[config.mk]
export PLATFORM = ihp-sg13g2
export DESIGN_NAME = mac_requant
export DESIGN_NICKNAME = d
export VERILOG_FILES = /design/src/rtl/mac_requant.sv
export SDC_FILE = /design/constraint.sdc
export NUM_CORES = 1
export LEC_CHECK = 0
export ABC_CLOCK_PERIOD_IN_PS = 1700
export BUFFER_PORTS_ARGS = -buffer_cell sg13g2_buf_2
export CORE_ASPECT_RATIO = 0.7
export CORE_MARGIN = 20
export CORE_UTILIZATION = 50
export CTS_CLUSTER_SIZE = 4
export DETAILED_ROUTE_END_ITERATION = 7
export PLACE_DENSITY = 0.72
export SLEW_MARGIN = 5
export SYNTH_ARGS = -nofsm -noshare
export SYNTH_HDL_FRONTEND = slang
export SYNTH_SLANG_ARGS = --single-unit
[constraint.sdc]
create_clock -name clk -period 1.7 [get_ports clk]
set_input_delay 0.425 -clock clk [delete_from_list [all_inputs] [get_ports clk]]
set_output_delay 0.425 -clock clk [all_outputs]
set_load 0.02 [all_outputs]
[src/rtl/mac_requant.sv]
// Accumulator-to-feature-map requantizer: 2N-bit Q(2Q) words are rounded half-up,
// saturated to N-bit Q(Q), optionally ReLU-clamped, then buffered in a small output FIFO.
module mac_requant #(
    parameter int unsigned N     = 16,
    parameter int unsigned Q     = 12,
    parameter int unsigned DEPTH = 4
) (
    input  logic           clk,
    input  logic           sclr,
    input  logic           acc_valid_i,
    output logic           acc_ready_o,
    input  logic [2*N-1:0] acc_i,
    input  logic           relu_en_i,
    output logic           out_valid_o,
    input  logic           out_ready_i,
    output logic [N-1:0]   out_o,
    output logic           sat_o,
    input  logic           sat_clr_i,
    output logic [15:0]    sat_cnt_o,
    output logic           busy_o
);

    localparam int unsigned SW = 2 * N + 1;
    localparam int unsigned PW = (DEPTH > 1) ? $clog2(DEPTH) : 1;

    localparam logic [PW+1:0] DepthC = (PW + 2)'(DEPTH);
    localparam logic signed [SW-1:0] RoundC = {{(SW - Q){1'b0}}, 1'b1, {(Q - 1){1'b0}}};
    localparam logic signed [SW-1:0] SatHi  = {{(SW - N + 1){1'b0}}, {(N - 1){1'b1}}};
    localparam logic signed [SW-1:0] SatLo  = {{(SW - N + 1){1'b1}}, {(N - 1){1'b0}}};

    // Stage 1 registers
    logic                 s1_valid_q;
    logic                 s1_relu_q;
    logic signed [SW-1:0] s1_sum_q;

    // FIFO state
    logic [N-1:0]  mem_data_q [DEPTH];
    logic          mem_sat_q  [DEPTH];
    logic [PW-1:0] wr_ptr_q, wr_ptr_d;
    logic [PW-1:0] rd_ptr_q, rd_ptr_d;
    logic [PW:0]   cnt_q, cnt_d;
    logic [15:0]   sat_cnt_q, sat_cnt_d;

    logic          accept;
    logic          push;
    logic          pop;
    logic [PW+1:0] occupancy;

    logic signed [SW-1:0] shifted;
    logic [N-1:0]         res;
    logic                 res_sat;

    // Occupancy counts the word in stage 1 so it always has a FIFO slot next edge.
    assign occupancy   = {1'b0, cnt_q} + {{(PW + 1){1'b0}}, s1_valid_q};
    assign acc_ready_o = (occupancy < DepthC);
    assign accept      = acc_valid_i & acc_ready_o;
    assign push        = s1_valid_q;
    assign out_valid_o = (cnt_q != '0);
    assign pop         = out_valid_o & out_ready_i;
    assign busy_o      = s1_valid_q | out_valid_o;
    assign sat_cnt_o   = sat_cnt_q;
    assign out_o       = out_valid_o ? mem_data_q[rd_ptr_q] : '0;
    assign sat_o       = out_valid_o ? mem_sat_q[rd_ptr_q] : 1'b0;

    always_ff @(posedge clk) begin
        if (sclr) begin
            s1_valid_q <= 1'b0;
            s1_relu_q  <= 1'b0;
            s1_sum_q   <= '0;
        end else begin
            s1_valid_q <= accept;
            if (accept) begin
                s1_relu_q <= relu_en_i;
                s1_sum_q  <= {acc_i[2*N-1], acc_i} + RoundC;
            end
        end
    end

    always_comb begin
        shifted = s1_sum_q >>> Q;
        res     = shifted[N-1:0];
        res_sat = 1'b0;
        if (shifted > SatHi) begin
            res     = SatHi[N-1:0];
            res_sat = 1'b1;
        end else if (shifted < SatLo) begin
            res     = SatLo[N-1:0];
            res_sat = 1'b1;
        end
        // ReLU applies after saturation and never affects the sat flag.
        if (s1_relu_q && res[N-1]) begin
            res = '0;
        end
    end

    always_comb begin
        wr_ptr_d = wr_ptr_q;
        rd_ptr_d = rd_ptr_q;
        cnt_d    = cnt_q;
        if (push) begin
            wr_ptr_d = wr_ptr_q + PW'(1);
        end
        if (pop) begin
            rd_ptr_d = rd_ptr_q + PW'(1);
        end
        unique case ({push, pop})
            2'b10:   cnt_d = cnt_q + (PW + 1)'(1);
            2'b01:   cnt_d = cnt_q - (PW + 1)'(1);
            default: cnt_d = cnt_q;
        endcase
    end

    always_comb begin
        sat_cnt_d = sat_cnt_q;
        if (sat_clr_i) begin
            sat_cnt_d = '0;
        end else if (push && res_sat && (sat_cnt_q != 16'hFFFF)) begin
            sat_cnt_d = sat_cnt_q + 16'd1;
        end
    end

    always_ff @(posedge clk) begin
        if (sclr) begin
            wr_ptr_q  <= '0;
            rd_ptr_q  <= '0;
            cnt_q     <= '0;
            sat_cnt_q <= '0;
        end else begin
            wr_ptr_q  <= wr_ptr_d;
            rd_ptr_q  <= rd_ptr_d;
            cnt_q     <= cnt_d;
            sat_cnt_q <= sat_cnt_d;
        end
    end

    // Storage is not reset; outputs are masked while the FIFO is empty.
    always_ff @(posedge clk) begin
        if (!sclr && push) begin
            mem_data_q[wr_ptr_q] <= res;
            mem_sat_q[wr_ptr_q]  <= res_sat;
        end
    end

endmodule

After elaboration in Yosys (flattened, before gate mapping)
Memories as Yosys holds them, arrays and structs flattened. A register that Yosys moved wholly into a read port is not among the register bits. Cells that the tools add are included.

Reduce and logical (&&, ||, !) cells: 8. Magnitude comparators: 3. Multiplexer cells: 14. Add/sub/neg operators: 7. Equality and inequality tests: 3. Bitwise gates (word level): 3.

Operator list (count): $mux 16 (4); $add 32x13->33 const B (1); $gt 21x16->1 const B (1); $lt 21x16->1 const B (1); $add 16x1->16 const B (1); $ne 16x16->1 const B (1); $mux 2 (4); $pmux 3 s2 (1); $mux 1 (5); $add 2x1->2 const B (2); $add 3x1->4 (1); $logic_and 1x1->1 (4); $lt 4x3->1 const B (1); $add 3x1->3 const B (1); $reduce_bool 3->1 (1); $sub 3x1->3 const B (1); $and 1x1->1 (2); $eq 2x1->1 const B (1); $eq 2x2->1 const B (1); $reduce_bool 2->1 (1); $reduce_or 2->1 (1); $logic_not 1->1 (1); $or 1x1->1 (1).

RAM bits: 68. Memories: 2. Register bits after elaboration: 58. Word-level logic and storage cells: 47. Input port bits: 38.

Memories: mem_data_q (depth 4, width 16, rd ports 1, clocked after memory_dff 1, write ports 1, line 37) `logic [N-1:0] mem_data_q [DEPTH];`; mem_sat_q (depth 4, width 1, rd ports 1, clocked after memory_dff 1, write ports 1, line 38) `logic mem_sat_q [DEPTH];`.

Depth between registers and ports, before layout
Gate-level depths: netlist (run 1).

Word-level depth: 5. Depth in mapped cells: 8. Depth with buffers taken out: 5.

Worst setup path after synthesis (run 1)
OpenSTA, ideal clock, no wires.

Kind: reg-to-output. Start point: register with a tool-made name. End point: output out_o[10]. Arrival: 0.964 ns. Required time: 1.275 ns. Path buffers: 2. Setup slack: 0.311 ns. Stages on the path, launching flop included: 5. Cell sequence: dfrbpq_1 -> buf_2 -> buf_2 -> mux4_1 -> nor2b_1.

RTL lines: to (decl) (line 16) `output logic [N-1:0] out_o,`.

==> flow_summary.ini, run 1 <==
[power_and_ir_drop]
combPwrFrac = 0.096
switching_share = 0.180
power.internal_mw = 7.49
vdd.ir_drop.worst_mv = 10.4
power.density_cell_area_mw_per_mm2 = 663
p_clk_frac = 0.426
p_leak_nw = 519
finalPower_mw = 9.13
seqPwrFrac = 0.478
switching_power_mw = 1.64

[run_status]
violations = max-fanout violations
status = finished, violations left

[synthesis]
synth-main-ff-cell = dfrbpq_1
synth_cell_type_count = 35
synth-warning-count = 1
syn_area_per_cell_sq_um = 18.7
synth_top_area_share = 0.524
synth_top_cell_by_area = dfrbpq_1
syn_area_sq_mm = 0.0108
netlist_top_cells_area = dfrbpq_1 52%, mux2_1 6.4%, mux4_1 6.0%
synth-seq-cells = 116
syn_inst = 579
yosysSeqAreaShare = 0.524

[floorplan]
die_h_um = 163
die_w_um = 216
start_util = 0.527
die_area_sq_mm = 0.0353
coreArea_sq_mm = 0.0206
io_pins = 74
tap_cells = 0
fp-row-count = 31

[worst_setup_path]
cp.arrival_ns = 1.19
path_cells = buf_4 -> mux4_1 -> nor2b_1 -> buf_2
cpPeakStageDelay_ns = 0.26
cp-end-kind = output pin
critPathKind = reg2out
slowest_stage = mux4_1
start_kind = flip-flop
crit_fanout = 8
worst_ep_required_time_ns = 1.27

[timing]
fmax_mhz = 618
final_max_slew_viol_count = 0
finalHoldViolations = 0
layout_min_cycle_time_ns = 1.62
clock_skew_ns = 0.00748
fin_ws_ns = 0.0825
final-setup-viol-count = 0
period_share = 0.951
relSlewSlack = 0.873
drv_fanout = 1
worstMarginPinSlew_ns = 0.318

[placed_design]
gp_congestion = 0.527
hpwl_mm = 15.5
dp_slack_ns = 0.204
port_buffers = 62

[cts]
clk_path_buf_depth = 3
clk_pin_slew_ns = 0.02
holdBufCountCts = 0
cts_sinks = 116
tritoncts = done
cts_buffers = 49
h-tree-depth = 5
worstSkewPairLatency_ns = 0.36
cts-root-buf = buf_8

[finish]
drive_gt1_frac = 0.154
antennaDiodeCount = 0
syn2layout_area_growth_pct = 27.0
fin_util = 0.669
nets = 852

[global_routing]
grt_antenna_before_repair = 0
grt-ovfl-total = 0
grt_pass1_vias = 4898
grt_max_degree = 17
grt_pass1_wl_mm = 32.1
grt_usage = 0.0782

[detailed_routing]
vias_per_cell = 5.58
drtAntennaViolNets = 0
dr.first_iter.drc_count = 216
wl_metal4_um = 354
drt-metal2-wl_mm = 10.3
avgRoutedWirePerCell_um = 24.5
wl_metal3_mm = 9.46
via_count = 4600
drt_wl_total_mm = 20.2
dr.pass1.iters = 4
route.detailed.drc = 0

[min_path]
hold_class = in2reg

[job]
cap_violations = 0
placed cells by master (no fill, tap or decap), types with 27 or more instances in the layout:
cell type	count
buf_1	40
nor2_1	67
nand2_1	50
buf_2	67
a21oi_1	27
dfrbpq_1	116
o21ai_1	54
tiehi	116
buf_8	33
mux2_1	38
per-stage QoR:
step                      TNS (ns)  area (sq um)  hold WS (ns)  std cells
after floorplan                  0         11700         0.262        694
after global placement           0         12200         0.271        763
after detailed placement         0         12200         0.277        763
after CTS                        0         13700         0.224        824
after global routing      -0.00168         13800         0.224        824
final                            0         13800         0.233        824
repair_timing:
action                     4_1_cts  5_1_grt
gates resized for setup          4        5
setup buffers                    0        0
setup endpoints to repair       14       12
Yosys cell counts (2+ instances only):
cell,count
dfrbpq_1,116
nand3_1,15
nor2_1,67
mux2_1,38
or3_1,4
or2_1,16
a21oi_1,27
nor3_1,14
nand4_1,17
and4_1,6
inv_1,11
a21oi_2,2
or4_1,2
buf_2,14
buf_1,20
mux4_1,17
xnor2_1,14
nor2b_1,22
xor2_1,17
and2_1,9
nor4_1,3
buf_4,4
and3_1,5
nor2_2,2
buf_8,5
nand2_1,50
o21ai_1,54
state kept, by name (all words and copies together), names as in the netlist, named ones only:
| name | cells |
|---|---|
| push | 1 |
| sat_cnt_o | 16 |
| mem_data_q | 64 |
| cnt_q | 3 |
| mem_sat_q | 4 |
| wr_ptr_q | 2 |
| rd_ptr_q | 2 |
| s1_sum_q | 21 |
| s1_relu_q | 1 |
routing by layer:
| layer | part of all wire | global-route usage |
|---|---|---|
| Metal5 | 0 | 0 |
| Metal2 | 0.51 | 0.189 |
| Metal4 | 0.018 | 0.000129 |
| Metal3 | 0.47 | 0.131 |
area by class of cell:
class,count,area [sq um]
sequential,116,5680
inverter,12,67.1
multi-input combinational,407,4640
clock buffer,49,1500
tie,116,842
clock inverter,12,65.3
timing repair buffer,112,971
fill,980,6810
logic make-up after synthesis:
family / count (synthesis) / synth area share
compound gates: 86 / 0.0739
xor+xnor: 31 / 0.0415
flops: 116 / 0.524
buf+inv: 55 / 0.0475
mux: 55 / 0.123
simple gates: 235 / 0.189
other cells: 1 / 0.000669
critical path, delay by kind of cell, from the launching register on:
kind / cells / cell delay (ns)
buffers and inverters: 2 / 0.28
muxes: 1 / 0.26
DFF: 1 / 0.21
and+or+nand+nor: 1 / 0.08
path summary, 6_finish.rpt:
check	start	to	slack, ns	cells past startpoint
max reg2reg	s1_sum_q[32]	sat_cnt_o[3]	0.31	6
min	acc_valid_i	push	0.23	3
min reg2reg	mem_data_q[0][11]	mem_data_q[0][11]	0.28	2
max	flip-flop	out_o[3]	0.08	4
power groups by stage:
| stage | combinational (mW) | clock (mW) | sequential [mW] |
|---|---|---|---|
| after floorplan | 0.675 | 0 | 4.32 |
| after global placement | 0.844 | 0 | 4.37 |
| after detailed placement | 0.864 | 0 | 4.39 |
| after CTS | 0.874 | 3.91 | 4.37 |
| after global routing | 0.966 | 4.06 | 4.39 |
| final | 0.875 | 3.89 | 4.36 |
Note: power is estimated with default switching activity, not from simulation.
==> inputs of run 2 (changes only) <==
CAP_MARGIN = 20   (was default)
SETUP_SLACK_MARGIN = 0.4   (was default)
==> run 2 against run 1 <==
Effect of this change:
- largest power group unchanged
- non-clock buffer count rose by 19
- register-to-register slack gained 0.14 ns
- critical path depth is the same
- setup slack better by 0.040 ns
- cell count grew 2.3%
- design area rose by 3.9%
- combinational power rose by 18%
- clock skew increased by 0.0017 ns
- the flow still finishes with violations (max-fanout violations)
- hold slack improved by 0.014 ns
- global-route usage up 0.19 points
- flip-flop and latch count unchanged
- utilization up 2.6 points
==> flow_summary.ini, run 2 (synthesis results as in run 1) <==
[run_status]
status = finished, violations left
violations = max-fanout violations

[worst_setup_path]
worst_ep_required_time_ns = 1.27
r2r.worst_path.cells = 8
cp-end-kind = output pin
cp.arrival_ns = 1.15
crit_fanout = 7
critPathKind = reg2out
start_kind = flip-flop
r2r-end = sat_cnt_o[7]
reg2reg_slack_ns = 0.45
r2r-start = s1_sum_q[28]

[power_and_ir_drop]
switching_share = 0.182
p_leak_nw = 505
p_clk_frac = 0.419
power.internal_mw = 7.61
finalPower_mw = 9.31
seqPwrFrac = 0.470
switching_power_mw = 1.69
vdd.ir_drop.worst_mv = 14.8
combPwrFrac = 0.110
power.density_cell_area_mw_per_mm2 = 651

[timing]
drv_fanout = 1
period_share = 0.928
clock_skew_ns = 0.00919
worstMarginPinSlew_ns = 0.236
layout_min_cycle_time_ns = 1.58
rsz0062_at_grt = yes
fmax_mhz = 634
finalHoldViolations = 0
setup_tns_ns = 0
final-setup-viol-count = 0
final_max_slew_viol_count = 0
relSlewSlack = 0.906

[placed_design]
dpl_cell_area_sq_mm = 0.0122
placed_cells = 762
hpwl_mm = 15.7
gp_congestion = 0.533
port_buffers = 62

[cts]
worstSkewPairLatency_ns = 0.37
h-tree-depth = 5
cts_sinks = 116
clk_pin_slew_ns = 0.02
tritoncts = done
holdBufCountCts = 0
cts_buffers = 49
clk_path_buf_depth = 3
cts-root-buf = buf_8

[job]
cap_violations = 0

[finish]
nets = 871
layout_common_cells = 116 x tiehi, 105 x dfrbpq_1, 65 x nor2_1
syn2layout_area_growth_pct = 31.9
final.fill_count = 929
largest_reg_flops = 64
antennaDiodeCount = 0
layout_commonest_cell = tiehi
drive_gt1_frac = 0.200
final_cells = 843
final_area_sq_mm = 0.0143
regMostFlops = mem_data_q

[detailed_routing]
route.detailed.drc = 0
drtAntennaViolNets = 0
via_count = 4746
dr.pass1.iters = 4
drt_wl_total_mm = 20.8
dr.first_iter.drc_count = 290
avgRoutedWirePerCell_um = 24.7
vias_per_cell = 5.63

[global_routing]
grt_antenna_before_repair = 0
grt_usage = 0.0800
grt_pass1_vias = 4995
grt_max_degree = 17
grt_pass1_wl_mm = 32.5
grt-ovfl-total = 0

[floorplan]
tap_cells = 0
die_area_sq_mm = 0.0353
coreArea_sq_mm = 0.0206
start_util = 0.527
die_w_um = 216
io_pins = 74
fp-row-count = 31
die_h_um = 163

[min_path]
hp-start = relu_en_i
hold_class = in2reg
hold_depth = 3
min_to = s1_relu_q
==> run 2: changes by cell type in the layout (fill, tap and decap cells not counted), moves of 7 or more <==
cell	before	now
buf_1	40	47
buf_8	33	51
nor2b_1	22	13
dfrbpq_1	116	105
dfrbpq_2	0	11
nor2b_2	0	9
==> run 2: timing repair <==
action                                  CTS  global route
pin swaps                                 4             8
endpoints found under the setup margin   47            62
resized for setup                        28            41
setup buffers                             5            15
==> run 2: critical path, cell delays in order (launching register included) <==
cell and delay [ns]:
dfrbpq_2 0.25, buf_16 0.12, mux4_1 0.25, nor2b_1 0.09
buf_2 0.10
==> run 2: through the flow <==
stage	hold WS [ns]	utilization	worst slack, ns
after global placement	0.271	0.591	0.213
after global routing	0.247	0.695	0.0654
final	0.247	0.695	0.123
after CTS	0.228	0.676	0.0976
after detailed placement	0.277	0.591	0.181
after floorplan	0.262	-	0.421
==> run 2: power groups by stage <==
stage	combinational, mW	clock, mW	sequential, mW
after floorplan	0.680	0	4.32
after global placement	0.836	0	4.37
after detailed placement	0.863	0	4.40
after CTS	0.913	3.94	4.38
after global routing	1.12	4.10	4.41
final	1.03	3.90	4.38
==> run 2: final cells by class <==
class                           count  area, sq um  share of cell area
Clock inverter                     12         65.3             0.00457
Inverter                           12         68.9             0.00482
Tie cell                          116          842              0.0589
Multi-Input combinational cell    407         4700               0.329
Clock buffer                       49         1500               0.105
Sequential cell                   116         5700               0.399
Timing Repair Buffer              131         1420              0.0991
==> run 2: worst max path at each step <==
stage               from           end  slack [ns]  cells past startpoint
3_5_place_dp   acc_i[14]  s1_sum_q[19]        0.18                      8
3_3_place_gp   acc_i[13]  s1_sum_q[29]        0.21                      8
5_1_grt        flip-flop      out_o[3]        0.07                      4
4_1_cts        flip-flop      out_o[3]         0.1                      4
6_report       flip-flop      out_o[3]        0.12                      4
2_1_floorplan  acc_i[14]  s1_sum_q[24]        0.42                      5
==> run 2: routing by layer <==
layer | wire, um | GRT usage | part of all wire | vias to the layer above
Metal5 | 0 | 0 | 0 | -
Metal1 | - | - | - | 2516
Metal3 | 9770 | 0.138 | 0.47 | 98
Metal4 | 587 | 0.000386 | 0.028 | 0
Metal2 | 10400 | 0.188 | 0.50 | 2132
==> inputs of run 3 (changes only) <==
CORE_ASPECT_RATIO = default   (was 0.7)
GPL_ROUTABILITY_DRIVEN = 1   (was default)
==> run 3 against run 2 <==
Effect of this change:
- the flow still finishes with violations (max-fanout violations)
- critical path type unchanged
- hold slack lost 0.016 ns
- utilization shrank 1.7 points
- wire length shrank 4.4%
- setup slack gained 0.025 ns
- highest routed layer unchanged
- largest cell class unchanged
- global-route usage shrank 0.47 points
==> flow_summary.ini, run 3 (synthesis results as in run 1) <==
[placed_design]
dp_slack_ns = 0.116
gp_congestion = 0.535
dpl_cell_area_sq_mm = 0.0122
hpwl_mm = 14.3
port_buffers = 62
placed_cells = 759

[timing]
worstMarginPinSlew_ns = 0.283
finalHoldViolations = 0
period_share = 0.913
hold_slack_ns = 0.230
rsz0062_at_grt = yes
fmax_mhz = 644
drv_fanout = 1
setup_tns_ns = 0
fin_ws_ns = 0.148
final-setup-viol-count = 0
layout_min_cycle_time_ns = 1.55
clock_skew_ns = 0.00843
final_max_slew_viol_count = 0
relSlewSlack = 0.887

[global_routing]
grt_usage = 0.0753
grt_pass1_vias = 4860
grt_max_degree = 17
grt_pass1_wl_mm = 31.0
grt_antenna_before_repair = 0
grt-ovfl-total = 0

[worst_setup_path]
slowest_stage = dfrbpq_2
reg2reg_slack_ns = 0.44
r2r-start = s1_sum_q[29]
start_kind = flip-flop
cp.arrival_ns = 1.13
worst_ep_required_time_ns = 1.27
critPathKind = reg2out
crit_fanout = 8
worst-path-buf-inv = 2
r2r.worst_path.cells = 8
cpPeakStageDelay_ns = 0.24
r2r-end = sat_cnt_o[12]
cp-end-kind = output pin
cpLargestDelayFamily = flip-flops
path_cells = buf_16 -> mux4_1 -> nor2b_1 -> buf_2

[detailed_routing]
dr.first_iter.drc_count = 177
dr.pass1.iters = 4
route.detailed.drc = 0
avgRoutedWirePerCell_um = 23.6
vias_per_cell = 5.44
via_count = 4579
drtAntennaViolNets = 0
drt_wl_total_mm = 19.9

[floorplan]
die_area_sq_mm = 0.0351
die_w_um = 187
io_pins = 74
tap_cells = 0
coreArea_sq_mm = 0.0211
fp-row-count = 38
die_h_um = 187
start_util = 0.514

[min_path]
min_to = push
hold_depth = 3
hold_class = in2reg
hp-start = acc_valid_i

[cts]
cts_buffers = 49
cts-root-buf = buf_8
h-tree-depth = 5
clk_path_buf_depth = 3
worstSkewPairLatency_ns = 0.37
clk_pin_slew_ns = 0.02
tritoncts = done
cts_sinks = 116

[run_status]
violations = max-fanout violations
status = finished, violations left

[power_and_ir_drop]
combPwrFrac = 0.109
power.internal_mw = 7.60
p_clk_frac = 0.419
vdd.ir_drop.worst_mv = 4.35
seqPwrFrac = 0.472
p_leak_nw = 536
finalPower_mw = 9.25
power.density_cell_area_mw_per_mm2 = 647
switching_power_mw = 1.66
switching_share = 0.179

[finish]
layout_common_cells = 116 x tiehi, 109 x dfrbpq_1, 72 x buf_2
final_cells = 842
regMostFlops = mem_data_q
layout_commonest_cell = tiehi
syn2layout_area_growth_pct = 31.9
drive_gt1_frac = 0.203
final.fill_count = 980
fin_util = 0.678
antennaDiodeCount = 0
final_area_sq_mm = 0.0143
largest_reg_flops = 64
nets = 870

[job]
cap_violations = 0
run 3: changes by cell type in the layout (fill, tap and decap cells not counted), sizes merged:
cell,before,now
buf,180,179
run 3: metal layers:
| layer | up-vias | wire (um) | GRT usage |
|---|---|---|---|
| Metal5 | - | 0 | 0 |
| Metal4 | 0 | 220 | 0.000380 |
| Metal3 | 40 | 8550 | 0.119 |
| Metal2 | 2032 | 11100 | 0.190 |
| Metal1 | 2507 | - | - |
run 3: area by class of cell:
type	instances	area, sq um	area share
Timing Repair Buffer	130	1430	0.0999
Tie cell	116	842	0.0589
Sequential cell	116	5700	0.398
Clock buffer	49	1500	0.105
Multi-Input combinational cell	407	4700	0.328
Clock inverter	12	65.3	0.00457
Inverter	12	72.6	0.00507
run 3: worst max path at each step:
stage / start / endpoint / slack (ns) / cells past startpoint
final: flip-flop / out_o[13] / 0.15 / 4
after CTS: flip-flop / out_o[13] / 0.13 / 4
after detailed placement: acc_i[12] / s1_sum_q[21] / 0.12 / 7
after global placement: acc_i[13] / s1_sum_q[21] / 0.18 / 7
after global routing: flip-flop / out_o[13] / 0.08 / 4
after floorplan: acc_i[14] / s1_sum_q[24] / 0.42 / 5
run 3: power groups by stage:
stage	Sequential (mW)	Combinational [mW]	Clock, mW
detailed placement	4.39	0.855	0
finish	4.37	1.01	3.88
CTS	4.37	0.939	3.92
global placement	4.37	0.834	0
global route	4.40	1.09	4.06
floorplan	4.32	0.680	0
run 3: worst min-delay path, delay by kind of cell:
kind                   cells  cell delay, ns
AND/OR/NAND/NOR            2            0.07
buffers and inverters      1            0.06
run 3: repair_timing:
item | CTS | global route
resized for setup | 33 | 33
pin swaps | 3 | 9
setup buffers | 10 | 12
endpoints found under the setup margin | 34 | 86
hold endpoints to repair | 0 | 0
hold buffers | 0 | 0
